`config.mk`:
```
export PLATFORM = ihp-sg13g2
export DESIGN_NAME = load_unit
export DESIGN_NICKNAME = d
export VERILOG_FILES = /design/src/rtl/load_unit.sv
export SDC_FILE = /design/constraint.sdc
export NUM_CORES = 1
export LEC_CHECK = 0
export BUFFER_PORTS_ARGS = -buffer_cell sg13g2_buf_1
export CAP_MARGIN = 10
export CORE_MARGIN = 22
export CORE_UTILIZATION = 52
export DETAILED_ROUTE_END_ITERATION = 16
export HOLD_SLACK_MARGIN = 0.03
export PLACE_DENSITY_LB_ADDON = 0.2
export SLEW_MARGIN = 25
export SYNTH_ARGS = -nofsm -noshare
export SYNTH_HDL_FRONTEND = slang
export SYNTH_SLANG_ARGS = --single-unit
```
`constraint.sdc`:
```
create_clock -name clk -period 2.9 [get_ports clk]
set_input_delay 0.435 -clock clk [delete_from_list [all_inputs] [get_ports clk]]
set_output_delay 0.435 -clock clk [all_outputs]
set_load 0.05 [all_outputs]
```
`src/rtl/load_unit.sv`:
```
// load_unit: issues a word read over a strobe/ack handshake, extracts and extends byte/half/word loads.
// Optional MISALIGNED_SPLIT_EN: misaligned LH/LW are served by two consecutive word reads.
module load_unit #(
  parameter int TIMEOUT_CYCLES = 255
) (
  input  logic        clk,
  input  logic        rst,
  input  logic        req_valid,
  output logic        req_ready,
  input  logic [31:0] addr,
  input  logic [2:0]  funct3,
  input  logic [4:0]  rd_in,
  output logic        mem_rd,
  output logic [31:0] mem_addr,
  input  logic        mem_ack,
  input  logic [31:0] mem_rdata,
  output logic        ld_valid,
  output logic [31:0] ld_data,
  output logic [4:0]  ld_rd,
  output logic        ld_fault,
  output logic        stall
);
  localparam logic [1:0] IDLE = 2'd0, RD0 = 2'd1, RD1 = 2'd2, DONE = 2'd3;
`ifdef MISALIGNED_SPLIT_EN
  localparam bit SPLIT = 1'b1;
`else
  localparam bit SPLIT = 1'b0;
`endif
  logic [1:0]  r_state;
  logic [31:0] r_addr, r_lo, r_data, r_cnt;
  logic [2:0]  r_f3;
  logic [4:0]  r_rd;
  logic        r_fault;
  logic        w_accept, w_in_bad, w_r_mis, w_tmo;
  logic [63:0] w_cat;
  logic [31:0] w_word, w_ext, w_base;

  function automatic logic misaligned(input logic [1:0] off, input logic [1:0] sz);
    return (sz == 2'b01 && off[0]) || (sz == 2'b10 && off != 2'b00);
  endfunction

  assign req_ready = (r_state == IDLE) & ~rst;
  assign w_accept  = req_valid & req_ready;
  assign stall     = r_state != IDLE;
  assign mem_rd    = (r_state == RD0) | (r_state == RD1);
  assign w_base    = {r_addr[31:2], 2'b00};
  assign mem_addr  = r_state == RD0 ? w_base : r_state == RD1 ? w_base + 32'd4 : 32'h0;
  assign ld_valid  = r_state == DONE;
  assign ld_data   = r_data;
  assign ld_rd     = r_rd;
  assign ld_fault  = r_fault;
  assign w_in_bad  = (&funct3[1:0]) | (funct3[2] & funct3[1]) | (~SPLIT & misaligned(addr[1:0], funct3[1:0]));
  assign w_r_mis   = misaligned(r_addr[1:0], r_f3[1:0]);
  assign w_tmo     = (TIMEOUT_CYCLES != 0) && (r_cnt == 32'(TIMEOUT_CYCLES - 1));
  // Aligning the byte offset to bit 0 serves both the single-word and the split {hi,lo} case.
  assign w_cat     = r_state == RD1 ? {mem_rdata, r_lo} : {32'h0, mem_rdata};
  assign w_word    = 32'(w_cat >> {r_addr[1:0], 3'b000});
  assign w_ext     = r_f3[1:0] == 2'b00 ? {{24{~r_f3[2] & w_word[7]}}, w_word[7:0]} :
                     r_f3[1:0] == 2'b01 ? {{16{~r_f3[2] & w_word[15]}}, w_word[15:0]} : w_word;

  always_ff @(posedge clk or posedge rst) begin
    if (rst) begin
      r_state <= IDLE;
      r_addr  <= '0;
      r_f3    <= '0;
      r_rd    <= '0;
      r_lo    <= '0;
      r_data  <= '0;
      r_fault <= 1'b0;
      r_cnt   <= '0;
    end else if (r_state == IDLE) begin
      if (w_accept) begin
        r_addr  <= addr;
        r_f3    <= funct3;
        r_rd    <= rd_in;
        r_cnt   <= '0;
        r_data  <= '0;
        r_fault <= w_in_bad;
        r_state <= w_in_bad ? DONE : RD0;
      end
    end else if (r_state == DONE) begin
      r_state <= IDLE;
    end else if (mem_ack) begin
      r_lo  <= mem_rdata;
      r_cnt <= '0;
      if (r_state == RD0 && SPLIT && w_r_mis) begin
        r_state <= RD1;
      end else begin
        r_state <= DONE;
        r_data  <= w_ext;
        r_fault <= 1'b0;
      end
    end else if (w_tmo) begin
      r_state <= DONE;
      r_data  <= '0;
      r_fault <= 1'b1;
    end else begin
      r_cnt <= r_cnt + 32'd1;
    end
  end
endmodule

```
==> out/metrics.cfg, run 1 <==
[placed_design]
portBuffers = 147
hpwl_um = 24600
dpl-instance-area_um2 = 16000
dpl.cell_count = 1038
place_congestion = 0.559

[sta]
slew_headroom = 0.823
slew_viol_final = 0
finalCriticalPeriod_ps = 2500
rsz0062_at_grt = no
fin_setup_tns_ps = 0
clock.fmax_mhz = 400
fin_crit_sh = 0.862
finClkSkew_ps = 7.79
drv_fanout = 1
worstMarginPinSlew_ps = 445
timing.final.hold_violations = 0
setup_violations = 0

[synth]
synth.distinct_cells = 33
synth.top_cell.area_share = 0.455
synthTopCellsByArea = dfrbpq_1, mux2_1, o21ai_1
synthFlopType = dfrbpq_1
synth_cells = 885
syn-mean-instance-area_um2 = 16.9
syn_area_um2 = 15000
synth-seq-cells = 139
synth_top_cell_by_area = dfrbpq_1
yosysSeqAreaShare = 0.455
yosysWarnings = 1

[finish]
fin_area_um2 = 17500
antenna_cells = 0
drive_above_1_share = 0.0501
final_cells = 1098
area_delta_synth_final_pct = 17.2
num-fill-cells = 1442
nets = 1165

[global_route]
antenna_found_initial = 0
grt_usage = 0.0947
grt_pass1_wl_um = 50100
overflow = 0
grt_start_max_net_pins = 17
grt_pass1_vias = 7370

[worst_hold_path]
hold_path.class = in -> reg
hp-start = addr[5]
hold_depth = 3
holdPathEnd = r_addr[5]$_DFFE_PP0P_

[worst_setup_path]
path_max_fanout = 7
crit_chain = nand4_1 > nor3_1 > and3_1 > nand4_1 > xor2_1 > nor2_1 > buf_1
cp-end-kind = output pin
max_stage_delay_ps = 320
ff2ff_setup_slack_ps = 780
crit_type = reg -> out
crit_arrival_ps = 2060
r2r_start = r_state[0]$_DFFE_PP0P_
r2r-end = ld_data[25]$_DFFE_PP0P_
crit_top_cell = nand4_1
critPathLaunchType = register
required_ps = 2470
cpMaxStageDelayCell = nand4_1
r2r_cells = 7

[clocking]
clock-sinks = 139
ctsRootBufferMaster = buf_8
numCtsBuffers = 49
cts_max_level = 5
post_cts_resized = 0
clockBufferDepth = 3
clk_pin_slew_ps = 30
ctsHoldBuffers = 0
postCtsSetupBuffers = 0
cts_tree = built
clock_latency_ps = 370

[routing]
drc = 0
dr_wl_metal3_um = 14600
totalWireLength_um = 31800
wl_metal4_um = 605
wire_per_inst_um = 29.0
vias = 6983
metal2Wirelength_um = 16700
viasPerCell = 6.36
firstDrtPassIters = 4
drtAntennaViolNets = 0
drt_iter0_markers = 336

[die]
tap_cells = 0
die-area_um2 = 45700
initial_core_util = 0.531
fp.dieH_um = 214
die_w_um = 214
rows = 44
ioPinCount = 150
core_um2 = 28200

[pwr]
p_leak_nw = 776
p_per_area_nw_per_um2 = 562
max-vdd-ir-drop_uv = 7890

[outcome]
violations = max-fanout violations
status = finished with violations

[run]
max_cap_viol_count = 0

-- critical path, delay by kind of cell, from the launching register on --
family | cells | cell delay (ps)
buffers and inverters | 1 | 220
DFF | 1 | 250
xor gates and xnor gates | 1 | 130
and+or+nand+nor | 5 | 1100
-- logic make-up after synthesis --
family | share of synthesized area
other | 0.000485
xor gates and xnor gates | 0.0281
muxes | 0.171
and+or+nand+nor | 0.169
DFF | 0.455
AOI/OAI and AO/OA | 0.111
buffers and inverters | 0.0651
-- synth_stat cells (12+ instances only) --
cell type / instances
a21o_1: 16
a21oi_1: 33
a22oi_1: 24
buf_1: 63
buf_2: 14
dfrbpq_1: 139
inv_1: 49
mux2_1: 124
nand2_1: 68
nand2b_1: 13
nand3_1: 57
nand4_1: 24
nor2_1: 57
nor3_1: 14
nor4_1: 14
o21ai_1: 87
xnor2_1: 12
xor2_1: 17
-- sequential cells by signal, indices dropped and copies added, names as in the netlist --
register  cells
r_addr       32
ld_fault      1
r_f3          3
r_lo         32
r_cnt        32
r_state       2
ld_data      32
ld_rd         5
-- metrics by stage --
stage / setup slack [ps] / util / total power (W) / hold WS (ps)
after global placement: 871 / 0.567 / 0.00746 / 277
final: 401 / 0.623 / 0.00986 / 225
after floorplan: 947 / - / 0.00666 / 278
after global routing: 182 / 0.623 / 0.0103 / 202
after detailed placement: 816 / 0.567 / 0.00751 / 280
after CTS: 386 / 0.623 / 0.00988 / 197
-- cell type report --
type	count	area, um^2	share of cell area
Timing Repair Buffer	235	1710	0.0973
Tie cell	2	14.5	0.000827
Sequential cell	139	6810	0.388
Clock buffer	49	1500	0.0857
Clock inverter	11	59.9	0.00341
Inverter	49	269	0.0153
Multi-Input combinational cell	613	7180	0.409
-- power by group --
part           total, W  internal, W  switching (W)
clock           0.00235      0.00164       0.000702
sequential      0.00394      0.00357       0.000373
combinational   0.00357      0.00137        0.00219
-- placed cells by master (no fill, tap or decap), types with 2 or more instances in the layout --
master    instances
mux4_1            8
nor4_2            3
nor2_1           57
inv_1            59
buf_16           16
or3_1             2
nor3_1           14
a21o_1           16
nor2b_1           4
nand2b_1         13
a22oi_1          24
buf_1           234
dfrbpq_1        139
and2_1           10
xnor2_1          12
nand3b_1          3
a21oi_1          33
a221oi_1          7
and4_1            4
o21ai_1          87
nor4_1           14
xor2_1           17
or2_1             2
nand3_1          57
mux2_1          124
buf_8            33
or4_1             3
nand4_1          24
and3_1            6
nand2_1          68
tielo             2
-- how the worst max path moves through the flow --
| stage | startpoint | end | slack (ps) | cells after the start |
|---|---|---|---|---|
| after floorplan | r_addr[2]$_DFFE_PP0P_ | mem_addr[21] | 950 | 9 |
| after global placement | r_addr[2]$_DFFE_PP0P_ | mem_addr[21] | 870 | 7 |
| after detailed placement | r_addr[2]$_DFFE_PP0P_ | mem_addr[18] | 820 | 7 |
| after CTS | r_addr[2]$_DFFE_PP0P_ | mem_addr[18] | 390 | 7 |
| after global routing | r_addr[2]$_DFFE_PP0P_ | mem_addr[28] | 180 | 7 |
| final | r_addr[2]$_DFFE_PP0P_ | mem_addr[29] | 400 | 7 |
-- metal layers --
metal | global-route usage | part of all wire | vias to the layer above
Metal5 | 0 | 0 | -
Metal4 | 0.00128 | 0.019 | 0
Metal2 | 0.233 | 0.52 | 3220
Metal3 | 0.153 | 0.46 | 111
Metal1 | - | - | 3652
Power figures use the tool's default switching activity.
==> run 2: changes to the inputs <==
Settings changed: GPL_TIMING_DRIVEN set to 0, PLACE_DENSITY set to 0.79, PLACE_DENSITY_LB_ADDON 0.2 to not set, TNS_END_PERCENT set to 5.
==> run 2 against run 1 <==
  * The run still ends with max-fanout violations unresolved
  * Core utilization grew 2.1 points
  * Clock skew fell by 3.1 ps
  * Fmax down 3.3%
  * Combinational power rose by 12%
  * Critical path type unchanged
  * Critical endpoint is now mem_addr[20]
==> out/metrics.cfg, run 2 (same netlist as run 1, synthesis figures left out) <==
[outcome]
status = finished with violations
violations = max-fanout violations

[die]
rows = 44
core_um2 = 28200
initial_core_util = 0.531
ioPinCount = 150
fp.dieH_um = 214
die-area_um2 = 45700
tap_cells = 0
die_w_um = 214

[finish]
drive_above_1_share = 0.0635
final_cell_mix = buf_1, dfrbpq_1, mux2_1
fin_area_um2 = 18100
layout_commonest_cell = buf_1
num-fill-cells = 1365
area_delta_synth_final_pct = 21.1
register_area_um2 = 6810
antenna_cells = 0
multiInputGateArea_um2 = 7180
nets = 1232
final_cells = 1165

[worst_setup_path]
max_stage_delay_ps = 260
cpMaxStageDelayCell = buf_1
crit_chain = buf_2 > nand2b_1 > buf_1 > buf_2 > buf_1 > buf_1 > buf_1 > buf_1 > o21ai_1 > buf_1
required_ps = 2470
path_max_fanout = 8
r2r_start = r_state[0]$_DFFE_PP0P_
ff2ff_setup_slack_ps = 500
crit_type = reg -> out
r2r_cells = 13
crit_top_cell = buf_1
r2r-end = ld_data[20]$_DFFE_PP0P_
critPathLaunchType = register
crit_arrival_ps = 2150
cp-end-kind = output pin

[global_route]
grt_pass1_wl_um = 55900
grt_pass1_vias = 7920
grt_start_max_net_pins = 17
antenna_found_initial = 0
grt_usage = 0.108
overflow = 0

[placed_design]
portBuffers = 146
dpl.cell_count = 1105
place_congestion = 0.575
dp_worst_setup_slack_ps = 592
hpwl_um = 28700
dpl-instance-area_um2 = 16600

[clocking]
cts_max_level = 5
clock_latency_ps = 370
post_cts_resized = 0
numCtsBuffers = 49
clock-sinks = 139
clk_pin_slew_ps = 30
postCtsSetupBuffers = 0
clockBufferDepth = 3
cts_tree = built
ctsRootBufferMaster = buf_8
ctsHoldBuffers = 0

[pwr]
p_leak_nw = 752
max-vdd-ir-drop_uv = 6480
p_per_area_nw_per_um2 = 564

[sta]
finClkSkew_ps = 4.68
rsz0062_at_grt = no
slew_headroom = 0.836
slew_viol_final = 0
clock.fmax_mhz = 387
timing.final.hold_violations = 0
setup_violations = 0
drv_fanout = 1
finalCriticalPeriod_ps = 2580
worstMarginPinSlew_ps = 411
fin_crit_sh = 0.891
fin_setup_tns_ps = 0
fin_ws_ps = 316

[routing]
drc = 0
vias = 7771
drtAntennaViolNets = 0
totalWireLength_um = 37000
wire_per_inst_um = 31.7
firstDrtPassIters = 5
drt_iter0_markers = 509
viasPerCell = 6.67

[worst_hold_path]
hold_depth = 3
holdPathEnd = r_addr[22]$_DFFE_PP0P_
hp-start = addr[22]
hold_path.class = in -> reg

[run]
max_cap_viol_count = 0

-- run 2: cell type report --
class,instances,share of cell area
Inverter,49,0.0148
Clock buffer,49,0.0829
Multi-Input combinational cell,613,0.396
Sequential cell,139,0.376
Tie cell,2,0.000800
Buffer,83,0.0390
Clock inverter,11,0.00330
Timing Repair Buffer,219,0.0877
-- run 2: worst max-delay path: cells and delay by family (launching register included) --
kind | cells | cell delay, ps
AOI/OAI and AO/OA | 1 | 110
buffers and inverters | 8 | 1400
DFF | 1 | 170
and+or+nand+nor | 1 | 90
-- run 2: power by group --
group	total, W	internal (W)	switching (W)
clock network	0.00236	0.00164	0.000719
registers	0.00386	0.00357	0.000293
logic	0.00400	0.00150	0.00250
total	0.0102	0.00671	0.00351
-- run 2: routing by layer --
| metal | share of wire | vias up | wire length [um] | global-route usage |
|---|---|---|---|---|
| Metal1 | - | 3789 | - | - |
| Metal2 | 0.47 | 3604 | 17500 | 0.260 |
| Metal3 | 0.46 | 358 | 17000 | 0.175 |
| Metal4 | 0.060 | 20 | 2220 | 0.00452 |
| Metal5 | 0.0068 | - | 253 | 0.00200 |
-- run 2: how the worst max path moves through the flow --
stage	startpoint	to	slack (ps)
after global routing	r_addr[2]$_DFFE_PP0P_	mem_addr[29]	150
after floorplan	r_addr[2]$_DFFE_PP0P_	mem_addr[21]	950
after CTS	r_state[0]$_DFFE_PP0P_	mem_addr[20]	330
after global placement	rst	r_lo[25]$_DFFE_PP0P_	490
final	r_state[0]$_DFFE_PP0P_	mem_addr[20]	320
after detailed placement	r_state[0]$_DFFE_PP0P_	ld_data[18]$_DFFE_PP0P_	590
-- run 2: metrics by stage --
stage,power (W),utilization,hold slack (ps)
after floorplan,0.00666,-,278
after global placement,0.00756,0.569,275
after detailed placement,0.00780,0.588,278
after CTS,0.0102,0.643,210
after global routing,0.0106,0.643,215
final,0.0102,0.643,227
==> run 3: changes to the inputs <==
Settings changed: ABC_AREA set to 1.
==> run 3 against run 2 <==
  * Cell area shrank 0.66%
  * Sequential cell count is the same
  * Largest cell class is now registers
  * Global-route usage shrank 0.39 points
  * The flow still finishes with violations (max-fanout violations)
  * Critical path depth grew 16
  * Largest power group unchanged
  * Sequential share of layout area grew 0.27 points
  * Total power shrank 2.2%
  * Sequential power shrank 3%
  * Combinational power shrank 3%
==> out/metrics.cfg, run 3 <==
[worst_setup_path]
crit_arrival_ps = 2390
cp.depth = 26
r2r-end = ld_data[19]$_DFFE_PP0P_
r2r_cells = 15
r2r_start = r_state[0]$_DFFE_PP0P_
critPathLaunchType = register
cp_top_family = buffers and inverters
cpMaxStageDelayCell = dfrbpq_2
ff2ff_setup_slack_ps = 640
crit_buf_inv = 19
cp-end-kind = output pin
max_stage_delay_ps = 190
required_ps = 2470
crit_end = mem_addr[7]
cp-startpoint = r_addr[2]$_DFFE_PP0P_
crit_top_cell = buf_1
crit_type = reg -> out
path_max_fanout = 3

[finish]
nets = 1449
multiInputGateArea_um2 = 6410
layout_commonest_cell = buf_1
num-fill-cells = 1402
drive_above_1_share = 0.0796
antenna_cells = 0
final_cell_mix = buf_1, nand2_1, o21ai_1
fin_area_um2 = 18000
area_delta_synth_final_pct = 24.5
register_area_um2 = 6810
final_cells = 1382
utilization = 0.665

[routing]
viasPerCell = 6.11
vias = 8441
drc = 0
drt_iter0_markers = 524
totalWireLength_um = 35700
firstDrtPassIters = 4
drtAntennaViolNets = 0
wire_per_inst_um = 25.8

[die]
fp.dieH_um = 211
initial_core_util = 0.535
ioPinCount = 150
core_um2 = 27100
tap_cells = 0
die_w_um = 211
die-area_um2 = 44500
rows = 43

[global_route]
grt_usage = 0.104
grt_pass1_vias = 8271
antenna_found_initial = 0
grt_pass1_wl_um = 53900
grt_start_max_net_pins = 17
overflow = 0

[outcome]
status = finished with violations
violations = max-fanout violations

[synth]
synth_top_cell_by_area = dfrbpq_1
synth.top_cell.area_share = 0.471
yosysSeqAreaShare = 0.471
yosysWarnings = 1
syn-mean-instance-area_um2 = 13.6
yosysMostFrequentCell = nand2_1
synth_cells = 1064
synthTopCellsByArea = dfrbpq_1, o21ai_1, nand2_1
syn_area_um2 = 14500
synth.distinct_cells = 29
synth-seq-cells = 139
synth_top_cells_by_count = nand2_1, o21ai_1, inv_1, dfrbpq_1, nor2_1
synthFlopType = dfrbpq_1

[pwr]
p_total_w = 0.0100
power_frac_comb = 0.387
switchingPower_w = 0.00370
internal_power_w = 0.00630
p_per_area_nw_per_um2 = 555
switching_share = 0.370
max-vdd-ir-drop_uv = 8800
p_leak_nw = 670
p_clk_frac = 0.236
p_seq_frac = 0.376

[sta]
drv_fanout = 1
slew_viol_final = 0
worstMarginPinSlew_ps = 366
finClkSkew_ps = 11.6
fin_ws_ps = 71.2
fin_crit_sh = 0.975
slew_headroom = 0.854
setup_violations = 0
finalCriticalPeriod_ps = 2830
timing.final.hold_violations = 0
clock.fmax_mhz = 354
rsz0062_at_grt = yes

[clocking]
ctsRootBufferMaster = buf_8
clk_pin_slew_ps = 30
cts_max_level = 5
clockBufferDepth = 3
clock-sinks = 139
clock_latency_ps = 370
ctsHoldBuffers = 0
cts_tree = built
numCtsBuffers = 49

[worst_hold_path]
hold_path.class = in -> reg

[placed_design]
dpl.cell_count = 1289
dp_worst_setup_slack_ps = 346
place_congestion = 0.551
portBuffers = 147
dpl-instance-area_um2 = 16100
hpwl_um = 27700

[run]
max_cap_viol_count = 0

==> run 3: cell types whose count changed after synthesis, moves of 11 or more <==
cell	change
a21oi_1	+55
nor2_1	+35
nand2_1	+130
o21ai_1	+93
xor2_1	-17
nand3_1	-28
nand2_2	+12
a21o_1	-11
inv_1	+91
xnor2_1	-11
buf_2	-11
mux2_1	-105
==> run 3: logic make-up after synthesis <==
logic type      share of synthesized area
compound gates                      0.187
flops                               0.471
xor+xnor                          0.00100
simple gates                        0.230
mux                                0.0238
buf+inv                            0.0879
other cells                      0.000501
==> run 3: power groups by stage <==
stage | registers, W | logic (W) | clock network (W)
2_1_floorplan | 0.00404 | 0.00229 | 0
6_report | 0.00376 | 0.00387 | 0.00236
3_5_place_dp | 0.00378 | 0.00368 | 0
5_1_grt | 0.00381 | 0.00420 | 0.00247
4_1_cts | 0.00376 | 0.00373 | 0.00236
3_3_place_gp | 0.00377 | 0.00346 | 0
==> run 3: worst min-delay path: cells and delay by family <==
kind	cells	cell delay, ps
compound gates	1	30
simple gates	1	60
buf+inv	1	50
==> run 3: routing by layer <==
layer / wire length [um] / global-route usage
Metal4: 2100 / 0.00159
Metal5: 24 / 0
Metal3: 16400 / 0.173
Metal2: 17100 / 0.250
==> run 3: what timing repair did <==
item / CTS / global route
gates cloned: 0 / 0
setup buffers: 0 / 34
endpoints found under the setup margin: 7 / 14
gates resized for setup: 6 / 27
pin swaps: 0 / 12
==> run 3: final cells by class <==
type / count / area share
clock buffers: 49 / 0.0835
flip-flops and latches: 139 / 0.378
clock inverters: 11 / 0.00332
repair buffers: 258 / 0.109
plain buffers: 62 / 0.0262
tie cells: 2 / 0.000806
multi-input cells: 719 / 0.356
inverters: 142 / 0.0433
==> run 3: worst min-delay path by stage <==
stage                           start                endpoint  slack, ps  cells past startpoint
6_report                      addr[4]   r_addr[4]$_DFFE_PP0P_        230                      3
5_1_grt                       addr[4]   r_addr[4]$_DFFE_PP0P_        210                      3
4_1_cts                       addr[4]   r_addr[4]$_DFFE_PP0P_        220                      3
3_5_place_dp   ld_data[4]$_DFFE_PP0P_  ld_data[4]$_DFFE_PP0P_        280                      2
3_3_place_gp   ld_data[2]$_DFFE_PP0P_  ld_data[2]$_DFFE_PP0P_        280                      2
2_1_floorplan     r_f3[2]$_DFFE_PP0P_     r_f3[2]$_DFFE_PP0P_        270                      2
==> run 3: stage by stage <==
stage / TNS (ps) / hold WS, ps
floorplan: 0 / 268
global placement: 0 / 277
detailed placement: 0 / 281
CTS: 0 / 217
global route: -451 / 207
finish: 0 / 235
